**src/rtl/image_pass_scheduler_pkg.sv**
```systemverilog
// Shared definitions for the image pass scheduler and the image datapath.
//   pass_kind_e     : scheduler state, doubles as the pass_kind output code
//   SCAN_W          : width of the hcount/vcount scan counters
//   BLOB_COUNT_W    : width of the per-frame blob pass counter
//   blob_count_inc  : saturating increment for the blob pass counter
package image_pass_scheduler_pkg;

    typedef enum logic [2:0] {
        PASS_IDLE   = 3'd0,
        PASS_LOAD   = 3'd1,
        PASS_ERODE  = 3'd2,
        PASS_DILATE = 3'd3,
        PASS_BLOB   = 3'd4
    } pass_kind_e;

    localparam int SCAN_W       = 10;
    localparam int BLOB_COUNT_W = 6;

    localparam logic [BLOB_COUNT_W-1:0] BLOB_COUNT_MAX = '1;

    function automatic logic [BLOB_COUNT_W-1:0] blob_count_inc(
        input logic [BLOB_COUNT_W-1:0] value
    );
        return (value == BLOB_COUNT_MAX) ? value : value + BLOB_COUNT_W'(1);
    endfunction

endpackage

```
**src/rtl/image_pass_scheduler_pixel_scan_counter.sv**
```systemverilog
// Raster scan counter for one image pass.
//   clock, reset_n : clock and asynchronous active-low reset
//   enable         : advance one pixel per cycle while high, hold otherwise
//   hcount, vcount : current pixel column / row, hcount runs fastest
//   last           : high on pixel (HSIZE-1, VSIZE-1) while enabled; the
//                    counters wrap to (0,0) on the following cycle
module pixel_scan_counter
    import image_pass_scheduler_pkg::*;
#(
    parameter int HSIZE = 512,
    parameter int VSIZE = 424
) (
    input  logic              clock,
    input  logic              reset_n,
    input  logic              enable,
    output logic [SCAN_W-1:0] hcount,
    output logic [SCAN_W-1:0] vcount,
    output logic              last
);

    localparam logic [SCAN_W-1:0] H_LAST = SCAN_W'(HSIZE - 1);
    localparam logic [SCAN_W-1:0] V_LAST = SCAN_W'(VSIZE - 1);

    logic [SCAN_W-1:0] hcount_q, hcount_d;
    logic [SCAN_W-1:0] vcount_q, vcount_d;
    logic              h_last;

    always_comb begin
        h_last   = (hcount_q == H_LAST);
        last     = enable && h_last && (vcount_q == V_LAST);
        hcount_d = hcount_q;
        vcount_d = vcount_q;
        if (enable) begin
            if (h_last) begin
                hcount_d = '0;
                // Wrapping at the frame end leaves the counters at (0,0),
                // ready for the next pass or for IDLE without a clear cycle.
                vcount_d = last ? '0 : vcount_q + SCAN_W'(1);
            end else begin
                hcount_d = hcount_q + SCAN_W'(1);
            end
        end
    end

    always_ff @(posedge clock or negedge reset_n) begin
        if (!reset_n) begin
            hcount_q <= '0;
            vcount_q <= '0;
        end else begin
            hcount_q <= hcount_d;
            vcount_q <= vcount_d;
        end
    end

    assign hcount = hcount_q;
    assign vcount = vcount_q;

endmodule

```
**src/rtl/image_pass_scheduler.sv**
```systemverilog
// Sequences the image passes for one camera frame:
// LOAD -> ERODE -> DILATE -> BLOB (BLOB repeated until a blob is confirmed
// or MAX_BLOB_PASSES is reached), then reports the touch verdict.
//   clock, reset_n         : clock and asynchronous active-low reset
//   frame_available        : one-cycle pulse, a new frame is present
//   blob_valid             : datapath verdict, sampled on the last BLOB pixel
//   pass_kind              : current pass (pass_kind_e encoding)
//   hcount, vcount         : current pixel column / row
//   pass_start, pass_done  : first / last pixel cycle of a pass
//   busy                   : any pass in progress
//   blob_count             : BLOB passes completed in the current frame
//   touch, touch_ready     : frame verdict and its one-cycle update strobe
//   frame_dropped          : one-cycle pulse, a frame request was discarded
module image_pass_scheduler
    import image_pass_scheduler_pkg::*;
#(
    parameter int HSIZE           = 512,
    parameter int VSIZE           = 424,
    parameter int MAX_BLOB_PASSES = 20
) (
    input  logic                    clock,
    input  logic                    reset_n,
    input  logic                    frame_available,
    input  logic                    blob_valid,
    output logic [2:0]              pass_kind,
    output logic [SCAN_W-1:0]       hcount,
    output logic [SCAN_W-1:0]       vcount,
    output logic                    pass_start,
    output logic                    pass_done,
    output logic                    busy,
    output logic [BLOB_COUNT_W-1:0] blob_count,
    output logic                    touch,
    output logic                    touch_ready,
    output logic                    frame_dropped
);

    pass_kind_e                state_q, state_d;
    logic                      pending_q, pending_d;
    logic [BLOB_COUNT_W-1:0]   blob_count_q, blob_count_d;
    logic                      touch_q, touch_d;
    logic                      touch_ready_q, touch_ready_d;
    logic [BLOB_COUNT_W-1:0]   blob_inc;
    logic                      scan_last;

    pixel_scan_counter #(
        .HSIZE (HSIZE),
        .VSIZE (VSIZE)
    ) u_scan (
        .clock   (clock),
        .reset_n (reset_n),
        .enable  (busy),
        .hcount  (hcount),
        .vcount  (vcount),
        .last    (scan_last)
    );

    assign busy = (state_q != PASS_IDLE);

    always_comb begin
        state_d       = state_q;
        pending_d     = pending_q;
        blob_count_d  = blob_count_q;
        touch_d       = touch_q;
        touch_ready_d = 1'b0;
        frame_dropped = 1'b0;
        blob_inc      = blob_count_inc(blob_count_q);

        // Requests arriving mid-frame are queued one deep; a second one is lost.
        if (busy && frame_available) begin
            if (pending_q) begin
                frame_dropped = 1'b1;
            end else begin
                pending_d = 1'b1;
            end
        end

        case (state_q)
            PASS_IDLE: begin
                if (frame_available || pending_q) begin
                    state_d      = PASS_LOAD;
                    pending_d    = 1'b0;
                    blob_count_d = '0;
                end
            end
            PASS_LOAD: begin
                if (scan_last) state_d = PASS_ERODE;
            end
            PASS_ERODE: begin
                if (scan_last) state_d = PASS_DILATE;
            end
            PASS_DILATE: begin
                if (scan_last) state_d = PASS_BLOB;
            end
            PASS_BLOB: begin
                if (scan_last) begin
                    blob_count_d = blob_inc;
                    if (blob_valid) begin
                        touch_d       = 1'b1;
                        touch_ready_d = 1'b1;
                        state_d       = PASS_IDLE;
                    end else if (int'(blob_inc) >= MAX_BLOB_PASSES) begin
                        touch_d       = 1'b0;
                        touch_ready_d = 1'b1;
                        state_d       = PASS_IDLE;
                    end
                    // Otherwise stay in BLOB; the scan counter has already
                    // wrapped to (0,0) for the rerun.
                end
            end
            default: begin
                state_d = PASS_IDLE;
            end
        endcase
    end

    always_ff @(posedge clock or negedge reset_n) begin
        if (!reset_n) begin
            state_q       <= PASS_IDLE;
            pending_q     <= 1'b0;
            blob_count_q  <= '0;
            touch_q       <= 1'b0;
            touch_ready_q <= 1'b0;
        end else begin
            state_q       <= state_d;
            pending_q     <= pending_d;
            blob_count_q  <= blob_count_d;
            touch_q       <= touch_d;
            touch_ready_q <= touch_ready_d;
        end
    end

    assign pass_kind   = state_q;
    assign pass_start  = busy && (hcount == '0) && (vcount == '0);
    assign pass_done   = scan_last;
    assign blob_count  = blob_count_q;
    assign touch       = touch_q;
    assign touch_ready = touch_ready_q;

endmodule
```
**config.mk**
```make
export PLATFORM = asap7
export DESIGN_NAME = image_pass_scheduler
export DESIGN_NICKNAME = d
export VERILOG_FILES = /design/src/rtl/image_pass_scheduler_pkg.sv /design/src/rtl/image_pass_scheduler_pixel_scan_counter.sv /design/src/rtl/image_pass_scheduler.sv
export SDC_FILE = /design/constraint.sdc
export NUM_CORES = 1
export LEC_CHECK = 0
export ABC_AREA = 0
export BUFFER_PORTS_ARGS = -buffer_cell BUFx2_ASAP7_75t_R
export CORE_MARGIN = 1
export CORE_UTILIZATION = 40
export CORNER = TC
export CTS_CLUSTER_DIAMETER = 15
export DETAILED_ROUTE_END_ITERATION = 16
export PLACE_DENSITY = 0.66
export SLEW_MARGIN = 20
export SYNTH_ARGS = -nofsm -noshare
export SYNTH_HDL_FRONTEND = slang
export SYNTH_HIERARCHICAL = 1
export SYNTH_MINIMUM_KEEP_SIZE = 0
export SYNTH_SLANG_ARGS = --single-unit
```
**constraint.sdc**
```tcl
# times in ps, capacitances in fF
create_clock -name clock -period 1120 [get_ports clock]
set_input_delay 56 -clock clock [delete_from_list [all_inputs] [get_ports clock]]
set_output_delay 56 -clock clock [all_outputs]
set_load 3 [all_outputs]
```
### Word-level counts from Yosys, hierarchy flattened

Index checks and enable logic that the tools add are counted.

| word-level totals | value |
|---|---|
| bits in registers | 32 |
| input bits | 4 |
| output and inout port bits | 35 |
| logic and storage cells | 65 |

| cells by class | value |
|---|---|
| add/subtract/negate cells | 3 |
| $lt $le $gt $ge | 1 |
| equality and inequality tests | 13 |
| mux-type cells | 25 |
| reductions and logical operators | 16 |

Operators with widths:

| kind | count |
|---|---|
| 3-bit two-way mux | 7 |
| 10-bit by 1-bit adder with 10-bit output (second input constant) | 2 |
| 10-bit by 9-bit == test with 1-bit output (second input constant) | 2 |
| 10-bit logical NOT | 2 |
| 10-bit two-way mux | 2 |
| 6-bit two-way mux | 3 |
| 3-bit case mux with 5 select lines | 1 |
| 6-bit case mux with 2 select lines | 1 |
| 1-bit two-way mux | 11 |
| 2-bit != test (second input constant) | 5 |
| 6-bit by 1-bit adder with 6-bit output (second input constant) | 1 |
| 3-bit by 2-bit == test with 1-bit output (second input constant) | 2 |
| 6-bit == test (second input constant) | 1 |
| 6-bit by 5-bit greater-or-equal comparator with 1-bit output (second input constant) | 1 |
| 3-bit AND reduction | 2 |
| 6-bit AND reduction | 1 |
| 1-bit logical AND | 5 |
| 2-bit nonzero test | 2 |
| 3-bit by 1-bit == test with 1-bit output (second input constant) | 1 |
| 3-bit == test (second input constant) | 1 |
| 3-bit logical NOT | 1 |
| 3-bit != test (second input constant) | 1 |
| 3-bit nonzero test | 1 |
| 2-bit AND reduction | 1 |
| 1-bit logical OR | 1 |

### Depth between registers and ports, before layout

Gate-level depths: netlist of run 1.

| depth | value |
|---|---|
| depth after elaboration | 7 |
| mapped depth | 12 |
| gate-level depth less buffers | 10 |

### Cells and area by module

Netlist of run 1, hierarchy kept.

Modules (own cells, without submodules):

| module | times used | cells each | area an instance (sq um) | seq. area each (sq um) |
|---|---|---|---|---|
| pixel_scan_counter | 1 | 97 | 14.901 | 7.582 |
| image_pass_scheduler | 1 | 79 | 10.498 | 4.549 |

### Worst setup path after synthesis of run 1

Ideal clock, no wire load.

| path | value |
|---|---|
| kind | reg-to-reg |
| from | register state_q[1], in the netlist pass_kind[1] |
| to | register blob_count_q[4], in the netlist blob_count[4] |
| library setup time | 8.5 ps |
| arrival time | 438.3 ps |
| required time | 1111.5 ps |
| setup slack | 673.2 ps |
| cell stages (with the launch flop) | 13 |
| path buffers | 2 |
| period minus slack after synthesis | 446.8 ps |
| cells stage by stage | DFFASRHQNx1 > AND3x1 > INVx1 > INVx1 > OR5x1 > BUFx3 > OR3x1 > INVx2 > INVx1 > OR3x1 > BUFx6f > OR4x1 > OA211x2 |

| between the ends | value |
|---|---|
| cells in the longest elaborated chain, start to end | 5 |
| elaborated cells on any way between the ends | 10 |
| classes of those cells | eq/ne: 3; mux: 1; reduce/logical: 6 |

Ends and longest elaborated chain:

| what | RTL line | RTL |
|---|---|---|
| start, declared | image_pass_scheduler.sv:37 | `pass_kind_e state_q, state_d;` |
| start signal, assigned | image_pass_scheduler.sv:124 | `state_q <= state_d;` |
| 3-bit nonzero test | image_pass_scheduler.sv:57 | `assign busy = (state_q != PASS_IDLE);` |
| via busy | image_pass_scheduler.sv:30 | `output logic busy,` |
| 1-bit logical AND (2 in series) | image_pass_scheduler_pixel_scan_counter.sv:30 | `last = enable && h_last && (vcount_q == V_LAST);` |
| via pass_done | image_pass_scheduler.sv:29 | `output logic pass_done,` |
| 2-bit != test (no source line) | - |  |
| 3-bit AND reduction (no source line) | - |  |
| end signal, assigned | image_pass_scheduler.sv:126 | `blob_count_q <= blob_count_d;` |
| end, declared | image_pass_scheduler.sv:39 | `logic [BLOB_COUNT_W-1:0] blob_count_q, blob_count_d;` |

The timed path passes the listed nets, and every way through them passes these cells.
A chain may end at the register's enable or synchronous reset.

### Final worst setup path of run 1

| path | value |
|---|---|
| from | register state_q[1], in the netlist pass_kind[1] |
| to | register blob_count_q[4], in the netlist blob_count[4] |

| between the ends | value |
|---|---|
| cells in the longest elaborated chain, start to end | 5 |
| elaborated cells on any way between the ends | 10 |
| classes of those cells | eq/ne: 3; mux: 1; reduce/logical: 6 |

Ends and longest elaborated chain:

| what | RTL line |
|---|---|
| 3-bit nonzero test | image_pass_scheduler.sv:57 |
| 1-bit logical AND (2 in series) | image_pass_scheduler_pixel_scan_counter.sv:30 |
| 2-bit != test (no source line) | - |
| 3-bit AND reduction (no source line) | - |

Several ways; a longest one is shown, not always the timed one.

==> flow_metrics.tcl, run 1 <==
set metrics [dict create \
    skew_ps 5.84 \
    final_core_util 0.507 \
    timing.slew.headroom 0.555 \
    netlist_area_um2 25.4 \
    cp.depth 10 \
    grt_max_degree 33 \
    ctsRootBufferMaster "BUFx2" \
    crit_top_cell "INVx1" \
    rr_worst_depth 10 \
    startpoint_type "flop" \
    top_usage_layer "M2" \
    core_um2 62.2 \
    power_density_nw_per_um2 2890 \
    syn_inst 176 \
    port_buffers 38 \
    clk_latency_ps 52 \
    synth.most_common_cell "INVx1" \
    netlist_top_cells_area "DFFASRHQNx1 (48%), XNOR2x2 (6.9%), INVx1 (6.2%), OR4x1 (4.8%), OR3x1 (4.5%)" \
    slew_viol_final 0 \
    wirelength_m2_um 194 \
    place_ws_ps 628 \
    core.rowCount 29 \
    tns_ps 0 \
    grt_use_m3 0.108 \
    htreeDepth 2 \
    power_mw 0.0909 \
    dpl.hpwl_um 360 \
    worstPathArrival_ps 549 \
    hold_class "in2reg" \
    viasPerCell 6.05 \
    cts_buffers 5 \
    worstPathMaxFanout 18 \
    crit_family "simple AND/OR/NAND/NOR gates" \
    yosysTopAreaCell "DFFASRHQNx1" \
    initial_core_util 0.409 \
    m4_usage 0.0255 \
    hold_depth 2 \
    drc 0 \
    place.gp.congestion 0.576 \
    max_stage_delay_ps 98 \
    endpoint_kind "flop" \
    clock_sinks 32 \
    min_period_over_period 0.447 \
    drive_gt1_frac 0.323 \
    nNetsFinal 251 \
    firstDrtPassIters 4 \
    cts_setup_buffers 0 \
    ys_seq_area_frac 0.478 \
    multi_input_area_um2 11.1 \
    dieArea_um2 99.4 \
    required_ps 1168 \
    grt-ovfl-total 0 \
    die-width_um 9.97 \
    worstSetupPathType "reg2reg" \
    p_leak_nw 22.9 \
    ys_warn_count 33 \
    final-setup-viol-count 0 \
    use_m2 0.146 \
    fin_crit_ps 501 \
    n_antenna_cell 0 \
    grt_pass1_vias 1681 \
    synth_common_cells "INVx1 (36), DFFASRHQNx1 (32), OR3x1 (13), OR4x1 (12), XNOR2x2 (11)" \
    async_flop_share 1.00 \
    cts_hold_buf 0 \
    grt_first_pass_wirelength_um 776 \
    path_clk_slew_ps 32 \
    dr.first_iter.drc_count 31 \
    die_y_um 9.97 \
    cts_max_path_buffers 2 \
    vdd_drop_max_mv 0.592 \
    path_cells "AND3x1 -> INVx1 -> INVx1 -> OR5x1 -> OR3x1 -> INVx2 -> INVx1 -> OR3x1 -> OR4x1 -> OA211x2" \
    status "completed" \
    cts_tree "done" \
    fillCellCount 340 \
    ios 39 \
    avgSynthCellArea_um2 0.144 \
    worst_slew_pin_slew_ps 143 \
    timing.fmax_mhz 2000 \
    final_antenna_net_count 0 \
    register_area_um2 12.1 \
    cap_violations 0 \
    path_buf_inv 4 \
    whs_ps 22.7 \
    wl_m3_um 213 \
    wl_per_cell_um 1.55 \
    ctsResizeCount 0 \
    ys.flop_type "DFFASRHQNx1" \
    hold_viol 0 \
    rsz0062_at_grt "no" \
    synth_top_area_frac 0.478 \
    vias 1852 \
    wl_m4_um 48 \
    synth-seq-cells 32 \
    wl_um 473 \
    critical-path-slowest-cell "OR5x1" \
    synthDistinctLibCells 27 \
    syn2layout_area_growth_pct 24.0 \
    setup_ws_ps 619 \
    grt_usage 0.0609 \
]
## cell usage in the layout (no fill, tap or decap), drive strengths merged
master     synthesis  routed
TIEHI              2      32
OR4               12      12
INV               37      38
OA21               4       4
OA211              5       5
AOI21              2       2
AND2               7       7
NOR3               1       1
AND4               1       1
NAND2              3       3
OR5                8       8
NOR2               7       7
AND5               1       1
AO21               6       6
OR2                4       4
BUF                4      45
AND3               4       4
OR3               13      13
XNOR2             13      13
AO32               2       2
OAI21              6       6
AOI211             2       2
DFFASRHQN         32      32
## state kept, by name (all words and copies together) (netlist names)
register / count
u_scan/hcount: 10
u_scan/vcount: 10
pass_kind: 3
pending_q: 1
blob_count: 6
touch: 1
touch_ready: 1
## final cells by class
class                   count  share of cell area
clock buffers               7              0.0227
clock inverters             1             0.00231
inverters                  37              0.0519
multi-input cells         101               0.352
flip-flops and latches     32               0.385
well taps                  58              0.0537
tie cells                  32              0.0444
repair buffers             38              0.0880
## routing by layer
metal  part of all wire  vias up
M6                    0        0
M2                 0.41     1010
M3                 0.45      118
M4                 0.10       24
M7                    0        -
M1                    -      700
M5                0.034        0
## final timing paths
path | start | end | slack (ps)
max in group asynchronous | reset_n | u_scan/hcount[1] | 1064
hold reg to reg | u_scan/vcount[5] | u_scan/vcount[5] | 65
min in group asynchronous | reset_n | blob_count[1] | 25
setup reg to reg | pass_kind[1] | blob_count[4] | 619
setup / recovery | pass_kind[1] | blob_count[4] | 619
hold / removal | blob_valid | touch | 23
## power breakdown
| part | leakage, nW | switching [mW] | total [mW] | internal (mW) |
|---|---|---|---|---|
| registers | 4.87 | 0.00500 | 0.0343 | 0.0293 |
| clock network | 0.895 | 0.0120 | 0.0228 | 0.0109 |
| logic | 17.2 | 0.0174 | 0.0338 | 0.0163 |
| total | 22.9 | 0.0344 | 0.0909 | 0.0565 |
## through the flow
step / cells / area, um2
floorplan: 206 / 26.7
global placement: 298 / 30.7
detailed placement: 298 / 30.7
CTS: 306 / 31.5
global route: 306 / 31.5
finish: 306 / 31.5
## kinds of logic (layout without fill, tap and decap cells)
kind of cell	Yosys count	in the layout	share of synthesized area
compound gates	27	27	0.119
buf+inv	41	83	0.0827
other cells	2	32	0.00344
flops	32	32	0.478
xor+xnor	13	13	0.0832
simple gates	61	61	0.234
(Power assumes the default switching activity.)
==> run 2: changes to the inputs <==
--- a/config.mk
+++ b/config.mk
@@ -12,7 +12,7 @@
 export CORNER = TC
 export CTS_CLUSTER_DIAMETER = 15
 export DETAILED_ROUTE_END_ITERATION = 16
-export PLACE_DENSITY = 0.66
+export PLACE_DENSITY = 0.69
 export SLEW_MARGIN = 20
 export SYNTH_ARGS = -nofsm -noshare
 export SYNTH_HDL_FRONTEND = slang
==> constraint.sdc (replaced) <==
# times in ps, capacitances in fF
create_clock -name clock -period 400 [get_ports clock]
set_input_delay 20 -clock clock [delete_from_list [all_inputs] [get_ports clock]]
set_output_delay 20 -clock clock [all_outputs]
set_load 3 [all_outputs]
==> run 2 against run 1 <==
- final area rose by 3.9%
- non-clock buffer count rose by 10
- count of clock-buffer cells in the layout increased by 1
- total power rose to 3.0 times the previous value
- hold slack worse by 21 ps
- clock skew decreased by 1.1 ps
- fmax rose by 31%
- core utilization rose by 2.0 points
- critical endpoint unchanged
- largest cell class unchanged
- highest routed layer unchanged
==> flow_metrics.tcl, run 2 (same netlist as run 1, synthesis figures left out) <==
set metrics [dict create \
    slew_viol_final 0 \
    register_area_um2 12.1 \
    stdcell_area_um2 32.7 \
    seqPwrFrac 0.349 \
    finalNonFillerCells 316 \
    worstPathArrival_ps 429 \
    status "completed" \
    worst_slew_pin_slew_ps 152 \
    r2r_slack_ps 19 \
    rr_worst_depth 10 \
    multi_input_area_um2 11.2 \
    wl_m4_um 51 \
    rsz0062_at_grt "no" \
    endpoint_kind "flop" \
    cts_buffers 5 \
    cts_max_path_buffers 2 \
    firstDrtPassIters 2 \
    power_density_nw_per_um2 8230 \
    p_int_mw 0.173 \
    place.gp.congestion 0.546 \
    r2r_end "blob_count[4]" \
    fillCellCount 354 \
    n_antenna_cell 0 \
    grt_max_degree 33 \
    syn2layout_area_growth_pct 28.8 \
    cts_setup_buffers 0 \
    wirelength_m2_um 206 \
    ctsResizeCount 0 \
    viasPerCell 6.03 \
    setup_ws_ps 19.0 \
    wl_um 492 \
    drc 0 \
    fin_crit_ps 381 \
    p_sw_mw 0.0965 \
    clk_latency_ps 52 \
    p_comb_frac 0.374 \
    cap_violations 0 \
    timing.slew.headroom 0.526 \
    nNetsFinal 261 \
    core_um2 62.2 \
    hold_class "in2async" \
    required_ps 448 \
    wl_per_cell_um 1.56 \
    whs_ps 1.74 \
    place_ws_ps 24.9 \
    worstPathMaxFanout 8 \
    clock_sinks 32 \
    min_period_over_period 0.953 \
    critical-path-slowest-cell "DFFASRHQNx1" \
    port_buffers 38 \
    pwr-share-clk 0.277 \
    wl_m3_um 223 \
    p_leak_nw 25.3 \
    initial_core_util 0.409 \
    final_antenna_net_count 0 \
    worstSetupPathType "reg2reg" \
    grt_usage 0.0634 \
    max_stage_delay_ps 68 \
    grt_pass1_vias 1772 \
    core.rowCount 29 \
    grt-ovfl-total 0 \
    timing.fmax_mhz 2620 \
    die-width_um 9.97 \
    ctsRootBufferMaster "BUFx2" \
    cts_hold_buf 3 \
    dieArea_um2 99.4 \
    dpl.hpwl_um 372 \
    path_cells "AND3x4 -> INVx5 -> INVx3 -> OR5x1 -> OR3x1 -> INVx3 -> INVx2 -> OR3x1 -> OR4x1 -> OA211x2" \
    tns_ps 0 \
    final-setup-viol-count 0 \
    die_y_um 9.97 \
    htreeDepth 2 \
    r2r_start "pass_kind[1]" \
    final_core_util 0.526 \
    power_mw 0.269 \
    dpl_cell_area_um2 31.6 \
    ios 39 \
    cts_tree "done" \
    drive_gt1_frac 0.364 \
    startpoint_type "flop" \
    vdd_drop_max_mv 1.77 \
    grt_first_pass_wirelength_um 807 \
    layout_commonest_cell "BUFx2" \
    dr.first_iter.drc_count 54 \
    switching_share 0.358 \
    mostFrequentLayoutCells "BUFx2 (46), INVx1 (33), DFFASRHQNx1 (32), TIEHIx1 (32), OR3x1 (13)" \
    path_clk_slew_ps 30 \
    hold_viol 0 \
    dp.cells 305 \
    vias 1904 \
    skew_ps 4.70 \
]
-- run 2: cell count changes in the layout (fill, tap and decap cells not counted), sizes merged --
cell / change
BUF: +11
INV: -1
-- run 2: layout make-up --
type	instances	area share
sequential	32	0.371
multi-input combinational	101	0.342
timing repair buffer	48	0.110
inverter	37	0.0535
tap	58	0.0517
tie	32	0.0428
clock buffer	8	0.0290
-- run 2: worst max-delay path: cells and delay by family, from the launching register on --
kind / cells / cell delay [ps]
AND/OR/NAND/NOR: 5 / 221
flip-flops: 1 / 68
buffers and inverters: 4 / 51
AO/OA/AOI/OAI: 1 / 36
-- run 2: worst max path at each step --
stage | startpoint | depth (start not counted) | slack, ps | to
2_1_floorplan | pass_kind[1] | 12 | -18 | blob_count[4]
3_3_place_gp | pass_kind[1] | 10 | 30 | blob_count[4]
3_5_place_dp | pass_kind[1] | 10 | 25 | blob_count[4]
4_1_cts | pass_kind[1] | 10 | 20 | blob_count[4]
5_1_grt | pass_kind[1] | 10 | 9 | blob_count[4]
6_report | pass_kind[1] | 10 | 19 | blob_count[4]
-- run 2: power by group through the flow --
| stage | logic (mW) | clock network [mW] | registers [mW] |
|---|---|---|---|
| 3_5_place_dp | 0.101 | 0 | 0.0964 |
| 4_1_cts | 0.102 | 0.0751 | 0.0941 |
| 2_1_floorplan | 0.0745 | 0 | 0.0965 |
| 6_report | 0.101 | 0.0745 | 0.0941 |
| 5_1_grt | 0.105 | 0.0780 | 0.0951 |
| 3_3_place_gp | 0.100 | 0 | 0.0964 |
-- run 2: metal layers --
layer	global-route usage	share of wire
M7	0	0
M6	0	0
M5	0.0193	0.022
M4	0.0279	0.10
M3	0.111	0.45
M2	0.154	0.42
